File: config.mk
export PLATFORM = ihp-sg13g2
export DESIGN_NAME = sensor_cfg_seq
export DESIGN_NICKNAME = d
export VERILOG_FILES = /design/src/rtl/sensor_cfg_seq.sv
export SDC_FILE = /design/constraint.sdc
export NUM_CORES = 1
export LEC_CHECK = 0
export ABC_CLOCK_PERIOD_IN_PS = 3200
export BUFFER_PORTS_ARGS = -buffer_cell sg13g2_buf_2
export CAP_MARGIN = 30
export CORE_UTILIZATION = 45
export CTS_CLUSTER_DIAMETER = 120
export DETAILED_ROUTE_END_ITERATION = 8
export PLACE_DENSITY = 0.79
export SETUP_SLACK_MARGIN = 0.5
export SYNTH_ARGS = -nofsm -noshare
export SYNTH_HDL_FRONTEND = slang
export SYNTH_SLANG_ARGS = --single-unit
File: constraint.sdc
create_clock -name clk_i -period 3.2 [get_ports clk_i]
set_clock_uncertainty 0.1 [all_clocks]
set_input_delay 0.32 -clock clk_i [delete_from_list [all_inputs] [get_ports clk_i]]
set_output_delay 0.32 -clock clk_i [all_outputs]
set_load 0.01 [all_outputs]
File: src/rtl/sensor_cfg_seq.sv
// Plays a parameter-held register table to the SCCB master; delay entries, NACK => FAIL (CFG_SEQ_RETRY_EN: re-issue up to RETRY_CNT times).
// Command on valid/ready, held stable while ready is low; first command 2 cycles after start, 1 FETCH cycle between writes.
module sensor_cfg_seq #(
    parameter int ADDR_W     = 16,
    parameter int DATA_W     = 8,
    parameter int MODE_CNT   = 4,
    parameter int MAX_OPS    = 64,
    parameter bit [MODE_CNT-1:0][MAX_OPS-1:0][ADDR_W+DATA_W-1:0] MODE_ROM = '0,
    parameter int OPS_CNT [MODE_CNT-1:0] = '{default: 0},
    parameter bit [ADDR_W-1:0] DELAY_ADDR = '1,
    parameter int DELAY_UNIT = 1000,
    parameter int RETRY_CNT  = 3,
    localparam int MODE_W    = (MODE_CNT > 1) ? $clog2(MODE_CNT) : 1,
    localparam int IDX_W     = $clog2(MAX_OPS + 1)
) (
    input  logic              clk_i,
    input  logic              rst_n_i,
    input  logic              start_i,
    input  logic [MODE_W-1:0] mode_i,
    output logic [ADDR_W-1:0] cmd_addr_o,
    output logic [DATA_W-1:0] cmd_data_o,
    output logic              cmd_valid_o,
    input  logic              cmd_ready_i,
    input  logic              wr_done_i,
    input  logic              wr_err_i,
    output logic              busy_o,
    output logic              done_o,
    output logic              err_o,
    output logic [IDX_W-1:0]  op_idx_o
);
    localparam int EIDX_W = (MAX_OPS > 1) ? $clog2(MAX_OPS) : 1;
    localparam int CNT_W  = DATA_W + $clog2(DELAY_UNIT + 1);
    localparam int RTRY_W = (RETRY_CNT > 0) ? $clog2(RETRY_CNT + 1) : 1;

`ifdef CFG_SEQ_RETRY_EN
    localparam bit RETRY_EN = 1'b1;
`else
    localparam bit RETRY_EN = 1'b0;
`endif

    typedef enum logic [2:0] {
        S_IDLE, S_FETCH, S_ISSUE, S_WAIT_WR, S_DELAY, S_FINISH, S_FAIL
    } state_t;

    state_t                    r_state;
    state_t                    w_next;
    logic [MODE_W-1:0]         r_mode;
    logic [IDX_W-1:0]          r_idx;
    logic [ADDR_W-1:0]         r_addr;
    logic [DATA_W-1:0]         r_data;
    logic [CNT_W-1:0]          r_cnt;
    logic [RTRY_W-1:0]         r_retry;
    logic                      r_done;
    logic                      r_err;
    logic [EIDX_W-1:0]         w_eidx;
    logic [ADDR_W+DATA_W-1:0]  w_entry;
    logic                      w_mode_bad;
    logic                      w_tbl_end;
    logic                      w_is_delay;
    logic                      w_retry;
    logic                      w_busy;
    logic                      w_valid;

    // Index reaches MAX_OPS only when the table is exhausted, so the truncated ROM read is never used then.
    assign w_eidx     = r_idx[EIDX_W-1:0];
    assign w_entry    = MODE_ROM[r_mode][w_eidx];
    assign w_mode_bad = 32'(mode_i) >= MODE_CNT;
    assign w_tbl_end  = 32'(r_idx) == OPS_CNT[r_mode];
    assign w_is_delay = w_entry[ADDR_W+DATA_W-1:DATA_W] == DELAY_ADDR;
    assign w_retry    = RETRY_EN && (r_retry < RTRY_W'(RETRY_CNT));

    always_ff @(posedge clk_i) begin
        if (!rst_n_i) r_state <= S_IDLE;
        else          r_state <= w_next;
    end

    always_comb begin
        w_next = r_state;
        case (r_state)
            S_IDLE:    if (start_i) w_next = w_mode_bad ? S_FAIL : S_FETCH;
            S_FETCH: begin
                if (w_tbl_end)       w_next = S_FINISH;
                else if (w_is_delay) w_next = S_DELAY;
                else                 w_next = S_ISSUE;
            end
            S_ISSUE:   if (cmd_ready_i) w_next = S_WAIT_WR;
            S_WAIT_WR: if (wr_done_i) w_next = !wr_err_i ? S_FETCH : (w_retry ? S_ISSUE : S_FAIL);
            S_DELAY:   if (r_cnt == '0) w_next = S_FETCH;
            S_FINISH:  w_next = S_IDLE;
            S_FAIL:    w_next = S_IDLE;
            default:   w_next = S_IDLE;
        endcase
    end

    always_comb begin
        w_busy  = r_state != S_IDLE;
        w_valid = r_state == S_ISSUE;
    end

    always_ff @(posedge clk_i) begin
        if (!rst_n_i) begin
            r_mode  <= '0;
            r_idx   <= '0;
            r_addr  <= '0;
            r_data  <= '0;
            r_cnt   <= '0;
            r_retry <= '0;
            r_done  <= 1'b0;
            r_err   <= 1'b0;
        end else begin
            r_done <= r_state == S_FINISH;
            case (r_state)
                S_IDLE: if (start_i) begin
                    r_mode  <= mode_i;
                    r_idx   <= '0;
                    r_retry <= '0;
                    r_err   <= 1'b0;
                end
                S_FETCH: if (!w_tbl_end) begin
                    r_addr <= w_entry[ADDR_W+DATA_W-1:DATA_W];
                    r_data <= w_entry[DATA_W-1:0];
                    r_cnt  <= CNT_W'(w_entry[DATA_W-1:0]) * CNT_W'(DELAY_UNIT);
                end
                S_WAIT_WR: if (wr_done_i) begin
                    if (!wr_err_i) begin
                        r_idx   <= r_idx + IDX_W'(1);
                        r_retry <= '0;
                    end else if (w_retry) begin
                        r_retry <= r_retry + RTRY_W'(1);
                    end
                end
                S_DELAY: begin
                    if (r_cnt == '0) r_idx <= r_idx + IDX_W'(1);
                    else             r_cnt <= r_cnt - CNT_W'(1);
                end
                S_FAIL:  r_err <= 1'b1;
                default: ;
            endcase
        end
    end

    assign cmd_addr_o  = r_addr;
    assign cmd_data_o  = r_data;
    assign cmd_valid_o = w_valid;
    assign busy_o      = w_busy;
    assign done_o      = r_done;
    assign err_o       = r_err;
    assign op_idx_o    = r_idx;
endmodule
==> results of run 1 <==
==> logic make-up (layout without fill, tap and decap cells) <==
| kind of cell | count (synthesis) | after routing | synth area share (%) |
|---|---|---|---|
| compound gates | 50 | 50 | 13.9 |
| other cells | 2 | 54 | 0.430 |
| buf+inv | 39 | 46 | 8.01 |
| xor+xnor | 3 | 3 | 1.29 |
| flops | 30 | 30 | 43.5 |
| simple gates | 120 | 120 | 32.8 |
==> worst max-delay path by stage <==
stage,start,to
3_3_place_gp,r_cnt[0],op_idx_o[6]
2_1_floorplan,r_cnt[0],op_idx_o[2]
6_report,r_cnt[0],op_idx_o[6]
4_1_cts,r_cnt[0],op_idx_o[2]
5_1_grt,r_cnt[0],r_cnt[6]
3_5_place_dp,r_cnt[0],op_idx_o[6]
==> metal layers <==
layer	routed length [um]	track usage [%]	vias up	part of all wire (%)
Metal3	2510	8.90	20	41
Metal4	119	0	0	2.0
Metal2	3440	16.0	719	57
Metal5	0	0	-	0
Metal1	-	-	899	-
==> sequential cells by signal, indices dropped and copies added (netlist names) <==
register,cells
r_state,3
op_idx_o,7
done_o,1
err_o,1
r_cnt,18
==> placed cells by master, fill, tap and decap left out, types with 6 or more instances in the layout <==
| master | synthesis | routed |
|---|---|---|
| o21ai_1 | 27 | 27 |
| buf_2 | 1 | 16 |
| buf_1 | 30 | 11 |
| nor3_1 | 13 | 13 |
| nor2_1 | 24 | 24 |
| a21oi_1 | 18 | 18 |
| buf_4 | 0 | 9 |
| and2_1 | 12 | 12 |
| tielo | 1 | 24 |
| inv_1 | 8 | 10 |
| nand2_1 | 26 | 26 |
| tiehi | 1 | 30 |
| nand2b_1 | 6 | 6 |
| nand3_1 | 10 | 10 |
| dfrbpq_1 | 30 | 30 |
==> power by group <==
group          switching (W)  internal (W)
sequential         0.0000448      0.000606
combinational       0.000325      0.000190
clock              0.0000902      0.000104
==> stage by stage <==
step | utilization (%) | worst slack, ps | instance area (um2)
after global routing | 54.5 | 1430 | 3890
after floorplan | - | 1870 | 3750
after detailed placement | 52.5 | 1580 | 3750
final | 54.5 | 1560 | 3890
after CTS | 54.5 | 1570 | 3890
after global placement | 52.5 | 1600 | 3750
==> worst register-to-register path, delay by kind of cell (launching register included) <==
family,cells,stage delay (ps)
and+or+nand+nor,5,980
DFF,1,220
AOI/OAI and AO/OA,1,80
buffers and inverters,1,140
==> layout make-up <==
class	count	share of cell area, %
clock buffer	9	3.36
clock inverter	2	0.280
inverter	8	1.12
multi-input combinational	173	41.7
sequential	30	37.7
tie	54	10.1
timing repair buffer	27	5.78
==> run_results.csv, run 1 <==
group,metric,value,unit
clock_tree,htreeDepth,3,
drt,antenna_left,0,
global_route,grt_first_pass_wirelength,10.0,mm
synthesis,yosysTopAreaCellShare,43.5,%
synthesis,yosys-top-cells-count,"buf_1, dfrbpq_1, o21ai_1",
cells_and_area,areaGrowthSynthToFinish,15.3,%
worst_setup_path,crit_path_cell_trace,"nor4_2, and4_1, nand2_2, nor2b_2, buf_1, or4_1, a21oi_1",
worst_setup_path,crit_slowest_cell,"nor4_2",
sta,setup_viol,0,
sta,worst_slew_pin_slew,278,ps
sta,setup_tns,0,ps
cells_and_area,multi_input_area,0.00162,mm2
cells_and_area,fin_nets,311,
cells_and_area,ff_latch_area,0.00147,mm2
clock_tree,post_cts.repair.setup_buffers,0,
placed_design,port_buffers,16,
sta,drv_fanout,0,
hold_path,min_path_type,"flip-flop to flip-flop",
synthesis,syn_inst,244,
worst_setup_path,slowest_delay,290,ps
synthesis,synth_ff_type,"dfrbpq_1",
global_route,track_usage,6.03,%
synthesis,syn_avg_cell_area,13.8,um2
worst_setup_path,cp.required,3200,ps
cells_and_area,insertedDiodeCount,0,
drt,wl,6.06,mm
pwr,vdd_drop_max,6.49,mV
floorplan,start_util,47.3,%
sta,timing.hold.ws,178,ps
global_route,grt-ovfl-total,0,
hold_path,whs_path_depth,2,
drt,drtIter0Drc,40,
global_route,grt_start_max_net_pins,9,
worst_setup_path,end_kind,"flip-flop",
worst_setup_path,cp.depth,7,
clock_tree,cts_inserted_buffers,9,
worst_setup_path,path_class,"flip-flop to flip-flop",
floorplan,taps,0,
drt,via_per_inst,5.41,
worst_setup_path,cp_max_fo,7,
worst_setup_path,r2r_start,"r_cnt[0]",
synthesis,yosysUniqueCellTypes,33,
clock_tree,clk_path_buf_depth,2,
pwr,power,0.00136,W
global_route,antenna_found_initial,0,
cells_and_area,drive_above_1_share,10.6,%
placed_design,globalplace.congestion,0.485,
global_route,grt_pass1_vias,1702,
sta,relSlewSlack,88.9,%
pwr,leakagePower,216,nW
floorplan,rows,22,
run,maxCapViolCount,0,
synthesis,ys_seq_elements,30,
clock_tree,cts_sinks,30,
clock_tree,cts_tree,"built",
synthesis,synth_area_leader_cell,"dfrbpq_1",
floorplan,num_io_pins,43,
worst_setup_path,crit_family,"simple AND/OR/NAND/NOR gates",
synthesis,yosysWarnings,1,
sta,drv_slew,0,
worst_setup_path,cp-start-kind,"flip-flop",
drt,via_count,1638,
clock_tree,ctsRootBufferMaster,"buf_4",
cells_and_area,final_cell_count_no_fill,303,
sta,period_minus_slack,1640,ps
drt,drc_errors,0,
pwr,p_per_area,350,mW/mm2
sta,fin_crit_sh,51.4,%
sta,fmax,608,MHz
worst_setup_path,r2r_slack,1560,ps
hold_path,hp-start,"r_cnt[17]",
floorplan,core_area,0.00715,mm2
placed_design,place_inst,292,
floorplan,die_w,122,um
cells_and_area,fillCellCount,409,
sta,hold_viol_final,0,
synthesis,ys_seq_area_share,43.5,%
worst_setup_path,cp_data_arrival_time,1640,ps
synthesis,syn_area,0.00338,mm2
floorplan,die_y,122,um
clock_tree,cts_hold_buf,0,
clock_tree,clk_pin_slew,40,ps
worst_setup_path,crit_buf_inv,1,
outcome,status,"finished, final reports clean",
drt,drtPass1Iterations,4,
worst_setup_path,reg2reg_depth,7,
clock_tree,cts_resized,0,
synthesis,synth.top_cells.by_area,"dfrbpq_1, o21ai_1, buf_1, nand2_1, nor2_1",
placed_design,place_hpwl,4.73,mm
hold_path,min_to,"r_cnt[17]",
worst_setup_path,rr_endpoint,"op_idx_o[6]",
clock_tree,clk_latency,220,ps
drt,routedWlPerCell,20.0,um
sta,rsz0062_at_grt,"no",
floorplan,die-area,0.0148,mm2
Power figures use the tool's default switching activity.
==> run 2, diff against run 1 <==
--- a/config.mk
+++ b/config.mk
@@ -5,9 +5,11 @@
 export SDC_FILE = /design/constraint.sdc
 export NUM_CORES = 1
 export LEC_CHECK = 0
-export ABC_CLOCK_PERIOD_IN_PS = 3200
+export ABC_AREA = 1
+export ABC_CLOCK_PERIOD_IN_PS = 1600
 export BUFFER_PORTS_ARGS = -buffer_cell sg13g2_buf_2
 export CAP_MARGIN = 30
+export CORE_ASPECT_RATIO = 0.5
 export CORE_UTILIZATION = 45
 export CTS_CLUSTER_DIAMETER = 120
 export DETAILED_ROUTE_END_ITERATION = 8
==> constraint.sdc (replaced) <==
create_clock -name clk_i -period 1.6 [get_ports clk_i]
set_clock_uncertainty 0.1 [all_clocks]
set_input_delay 0.16 -clock clk_i [delete_from_list [all_inputs] [get_ports clk_i]]
set_output_delay 0.16 -clock clk_i [all_outputs]
set_load 0.01 [all_outputs]
==> run_results.csv, run 2 <==
group,metric,value,unit
outcome,status,"finished, violations left",
outcome,violations,"negative setup slack",
synthesis,yosysUniqueCellTypes,25,
sta,relSlewSlack,91.7,%
drt,via_per_inst,5.42,
floorplan,die_y,97.5,um
floorplan,die-area,0.0156,mm2
clock_tree,cts_tree,"built",
synthesis,synth_ff_type,"dfrbpq_1",
synthesis,ys_seq_area_share,41.8,%
worst_setup_path,crit_slowest_cell,"dfrbpq_2",
floorplan,start_util,46.8,%
sta,period_minus_slack,2040,ps
worst_setup_path,crit_path_cell_trace,"nor2_2, nand4_1, nor3_2, nand4_1, nor3_2, nand3_1, nor3_2, nand3_1, nand2_2, nand2_2, buf_1, buf_8, nand2_2, o21ai_1, nor2_1",
floorplan,rows,16,
pwr,p_int,0.00293,W
worst_setup_path,path_class,"flip-flop to flip-flop",
clock_tree,cts_sinks,30,
worst_setup_path,cp.required,1590,ps
cells_and_area,ff_latch_area,0.00148,mm2
sta,hold_viol_final,0,
global_route,antenna_found_initial,0,
clock_tree,clk_path_buf_depth,2,
cells_and_area,insertedDiodeCount,0,
sta,drv_fanout,0,
sta,fmax,489,MHz
run,maxCapViolCount,0,
sta,fin_crit_sh,128,%
synthesis,synth_area_leader_cell,"dfrbpq_1",
global_route,grtUsagemetal4,0,%
drt,wl_metal3,3.07,mm
floorplan,die_w,160,um
placed_design,place_hpwl,5.01,mm
sta,worst_slew_pin_slew,207,ps
cells_and_area,areaGrowthSynthToFinish,34.8,%
global_route,grtUsagemetal2,17.1,%
floorplan,taps,0,
sta,setup_tns,-10020,ps
global_route,grt_start_max_net_pins,9,
pwr,power,0.00468,W
sta,setup_viol,28,
worst_setup_path,slowest_delay,190,ps
worst_setup_path,end_kind,"flip-flop",
cells_and_area,fin_nets,396,
cells_and_area,multi_input_area,0.00171,mm2
global_route,track_usage,6.41,%
sta,setup_ws,-444,ps
pwr,switching_share,37.4,%
synthesis,yosysWarnings,1,
sta,rsz0062_at_grt,"yes",
worst_setup_path,cp-start-kind,"flip-flop",
worst_setup_path,cp_data_arrival_time,2040,ps
pwr,p_switching,0.00175,W
drt,wl_metal2,4.11,mm
pwr,p_per_area,988,mW/mm2
synthesis,syn_inst,285,
global_route,metal3_usage,9.66,%
cells_and_area,layout_commonest_cell,"buf_1",
clock_tree,cts_inserted_buffers,9,
pwr,p_seq_share,33.3,%
pwr,clkPwrFrac,9.6,%
cells_and_area,fillCellCount,389,
pwr,vdd_drop_max,11.0,mV
cells_and_area,final_cell_mix,"buf_1, nand2_1, inv_1, nor2_1, tiehi",
clock_tree,cts_hold_buf,0,
drt,drtIter0Drc,221,
clock_tree,ctsRootBufferMaster,"buf_4",
clock_tree,clk_pin_slew,40,ps
synthesis,ys_seq_elements,30,
drt,routedWlPerCell,20.0,um
global_route,grt_pass1_vias,1956,
drt,drtPass1Iterations,4,
clock_tree,clk_latency,230,ps
cells_and_area,utilization,63.1,%
cells_and_area,largest_reg_flops,18,
synthesis,syn_area,0.00352,mm2
synthesis,syn_avg_cell_area,12.3,um2
drt,via_count,2129,
drt,wl_metal4,669,um
worst_setup_path,cp_max_fo,5,
hold_path,min_path_type,"primary input to flip-flop",
cells_and_area,drive_above_1_share,22.6,%
synthesis,yosysTopAreaCellShare,41.8,%
synthesis,yosys-top-cells-count,"nand2_1, nor2_1, inv_1",
drt,wl,7.85,mm
pwr,combinationalPowerShare,57.1,%
clock_tree,htreeDepth,3,
synthesis,synth.top_cells.by_area,"dfrbpq_1, nand2_1, nor2_1, buf_1, inv_1",
floorplan,core_area,0.00752,mm2
global_route,grt_first_pass_wirelength,11.4,mm
placed_design,globalplace.congestion,0.511,
global_route,busiest_layer,"Metal2",
drt,drc_errors,0,
cells_and_area,top_register,"r_cnt",
placed_design,port_buffers,16,
sta,drv_slew,0,
floorplan,num_io_pins,43,
global_route,grt-ovfl-total,0,
synthesis,yosysMostFrequentCell,"nand2_1",
pwr,leakagePower,203,nW
drt,antenna_left,0,
==> run 2: cell count changes in the layout (fill, tap and decap cells not counted), sizes merged, moves of 4 or more <==
| cell | previous run | this run |
|---|---|---|
| a21oi | 19 | 12 |
| nand4 | 3 | 11 |
| buf | 36 | 87 |
| nand2b | 6 | 2 |
| nor2 | 25 | 44 |
| nand2 | 27 | 50 |
| and2 | 12 | 1 |
| nand3b | 4 | 0 |
| o21ai | 27 | 15 |
| nor2b | 4 | 9 |
| inv | 10 | 39 |
==> run 2: repair_timing <==
action                     in CTS  in global routing
resized for setup              23                 38
setup endpoints to repair      29                 30
pin swaps                       7                 10
setup buffers                  11                  9
==> run 2: cells by family after synthesis <==
family,Yosys count,share of synthesized area (%)
buf+inv,70,12.9
xor+xnor,4,1.65
simple gates,146,34.3
flops,30,41.8
other cells,2,0.413
compound gates,33,8.92
==> run 2: layout make-up <==
class,count,area share (%)
Multi-Input combinational cell,183,36.1
Sequential cell,30,31.2
Timing Repair Buffer,73,16.0
Tie cell,54,8.27
Inverter,37,4.71
Clock buffer,14,3.52
Clock inverter,2,0.230
==> run 2: worst max-delay path, delay by kind of cell (launching register included) <==
family,cells,cell delay [ps]
AOI/OAI and AO/OA,1,70
and+or+nand+nor,12,1350
buffers and inverters,2,220
DFF,1,190
==> run 2: worst paths after layout <==
path         cells past startpoint       from        end  slack (ps)
min reg2reg                      2  r_cnt[17]  r_cnt[17]         180
max reg2reg                     15   r_cnt[0]  r_cnt[13]        -440
max                             15   r_cnt[0]  r_cnt[13]        -440
min                              4    start_i      err_o          60
==> run 2: per-stage QoR <==
stage	setup slack (ps)	area (um2)	hold slack, ps	std cells
6_report	-444	4740	56.5	393
5_1_grt	-585	4740	53.9	393
4_1_cts	-249	4450	35.9	384
3_5_place_dp	-266	4090	162	357
3_3_place_gp	-90.9	4090	165	357
2_1_floorplan	-329	3920	149	337
==> run 2: layer usage <==
layer	vias up	part of all wire, %
Metal5	-	0
Metal4	0	8.5
Metal3	105	39
Metal2	957	52
Metal1	1067	-
==> run 2: power by group through the flow <==
stage | sequential, W | combinational, W | clock, W
floorplan | 0.00154 | 0.00127 | 0
global placement | 0.00155 | 0.00178 | 0
detailed placement | 0.00155 | 0.00185 | 0
CTS | 0.00154 | 0.00210 | 0.000457
global route | 0.00158 | 0.00294 | 0.000495
finish | 0.00156 | 0.00267 | 0.000450
==> run 3, diff against run 2 <==
--- a/config.mk
+++ b/config.mk
@@ -14,7 +14,9 @@
 export CTS_CLUSTER_DIAMETER = 120
 export DETAILED_ROUTE_END_ITERATION = 8
 export PLACE_DENSITY = 0.79
+export REMOVE_ABC_BUFFERS = 1
 export SETUP_SLACK_MARGIN = 0.5
+export SKIP_CTS_REPAIR_TIMING = 1
 export SYNTH_ARGS = -nofsm -noshare
 export SYNTH_HDL_FRONTEND = slang
 export SYNTH_SLANG_ARGS = --single-unit
==> run_results.csv, run 3 (synthesized netlist as in run 2, its figures left out) <==
group,metric,value,unit
placed_design,globalplace.congestion,0.553,
sta,period_minus_slack,1850,ps
sta,fin_crit_sh,116,%
sta,drv_fanout,0,
worst_setup_path,cp.required,1610,ps
floorplan,start_util,46.8,%
sta,setup_viol,28,
floorplan,die_w,160,um
pwr,power,0.00400,W
hold_path,min_path_type,"primary input to flip-flop",
sta,drv_slew,0,
global_route,track_usage,5.98,%
cells_and_area,drive_above_1_share,13.9,%
sta,relSlewSlack,91.9,%
cells_and_area,areaGrowthSynthToFinish,23.9,%
clock_tree,cts_inserted_buffers,9,
floorplan,core_area,0.00752,mm2
worst_setup_path,cp_max_fo,7,
worst_setup_path,path_class,"flip-flop to flip-flop",
sta,setup_ws,-251,ps
worst_setup_path,end_kind,"flip-flop",
sta,worst_slew_pin_slew,204,ps
cells_and_area,fin_nets,382,
worst_setup_path,cp-start-kind,"flip-flop",
drt,antenna_left,0,
cells_and_area,largest_reg_flops,18,
floorplan,num_io_pins,43,
clock_tree,ctsRootBufferMaster,"buf_4",
drt,drtPass1Iterations,4,
placed_design,place_hpwl,5.19,mm
outcome,status,"finished, violations left",
run,maxCapViolCount,0,
outcome,violations,"negative setup slack",
sta,fmax,540,MHz
global_route,antenna_found_initial,0,
drt,drtIter0Drc,136,
drt,via_per_inst,5.16,
floorplan,rows,16,
pwr,leakagePower,218,nW
global_route,grt-ovfl-total,0,
hold_path,whs_path_depth,3,
floorplan,die_y,97.5,um
placed_design,post-place-ws,-198,ps
drt,drc_errors,0,
pwr,p_per_area,918,mW/mm2
clock_tree,cts_sinks,30,
worst_setup_path,cp_data_arrival_time,1860,ps
drt,via_count,1928,
cells_and_area,insertedDiodeCount,0,
floorplan,taps,0,
global_route,grt_start_max_net_pins,9,
clock_tree,clk_pin_slew,40,ps
drt,wl,6.90,mm
cells_and_area,design_area,0.00436,mm2
cells_and_area,final_cell_mix,"nand2_1, nor2_1, inv_1, buf_1, tiehi",
clock_tree,cts_tree,"built",
clock_tree,htreeDepth,3,
global_route,grt_first_pass_wirelength,10.5,mm
cells_and_area,layout_commonest_cell,"nand2_1",
sta,hold_viol_final,0,
cells_and_area,top_register,"r_cnt",
global_route,grt_pass1_vias,1838,
placed_design,port_buffers,16,
sta,rsz0062_at_grt,"yes",
placed_design,placed_cell_area,0.00409,mm2
floorplan,die-area,0.0156,mm2
drt,routedWlPerCell,18.5,um
worst_setup_path,reg2reg_depth,15,
clock_tree,clk_latency,230,ps
pwr,vdd_drop_max,10.1,mV
clock_tree,clk_path_buf_depth,2,
-- run 3: report_power, final --
group          switching, W  internal [W]
clock              0.000194      0.000209
combinational       0.00114      0.000905
sequential         0.000133       0.00142
total               0.00147       0.00253
-- run 3: cell type report --
class                      count  area, um2
clock inverter                 2       10.9
tie                           54        392
fill                         411       3160
multi-input combinational    183       1620
timing repair buffer          59        524
sequential                    30       1480
clock buffer                   9        131
inverter                      37        207
-- run 3: worst max-delay path, cell delays in order, from the launching register on --
cell and delay [ps]:
dfrbpq_2 190, nor2_2 60, nand4_1 140, nor3_2 100, nand4_1 150, nor3_2 100, nand3_1 120, nor3_2 120
nand3_1 140, nand2_2 80, nand2_2 100, buf_4 110, buf_8 80, nand2_1 30, o21ai_1 50, nor2_1 60
-- run 3: stage by stage --
| step | hold WS (ps) | TNS, ps | instances | utilization (%) |
|---|---|---|---|---|
| 5_1_grt | 12.2 | -10230 | 374 | 58.0 |
| 6_report | 21.7 | -5480 | 374 | 58.0 |
| 2_1_floorplan | 146 | -13200 | 304 | - |
| 3_5_place_dp | 187 | -4310 | 359 | 54.4 |
| 3_3_place_gp | 161 | -2160 | 359 | 54.4 |
| 4_1_cts | 18.4 | -4660 | 370 | 56.3 |
-- run 3: worst paths after layout --
check                           startpoint     endpoint  slack [ps]
worst max-delay path              r_cnt[0]    r_cnt[13]        -250
worst min-delay path               rst_n_i  op_idx_o[6]          20
worst max register to register    r_cnt[0]    r_cnt[13]        -250
worst min register to register  r_state[1]       done_o         200
-- run 3: layer usage --
layer / track usage, % / up-vias / wire length, um
Metal5: 0 / - / 0
Metal1: - / 1034 / -
Metal2: 14.9 / 827 / 3680
Metal4: 0.518 / 0 / 324
Metal3: 9.37 / 67 / 2900
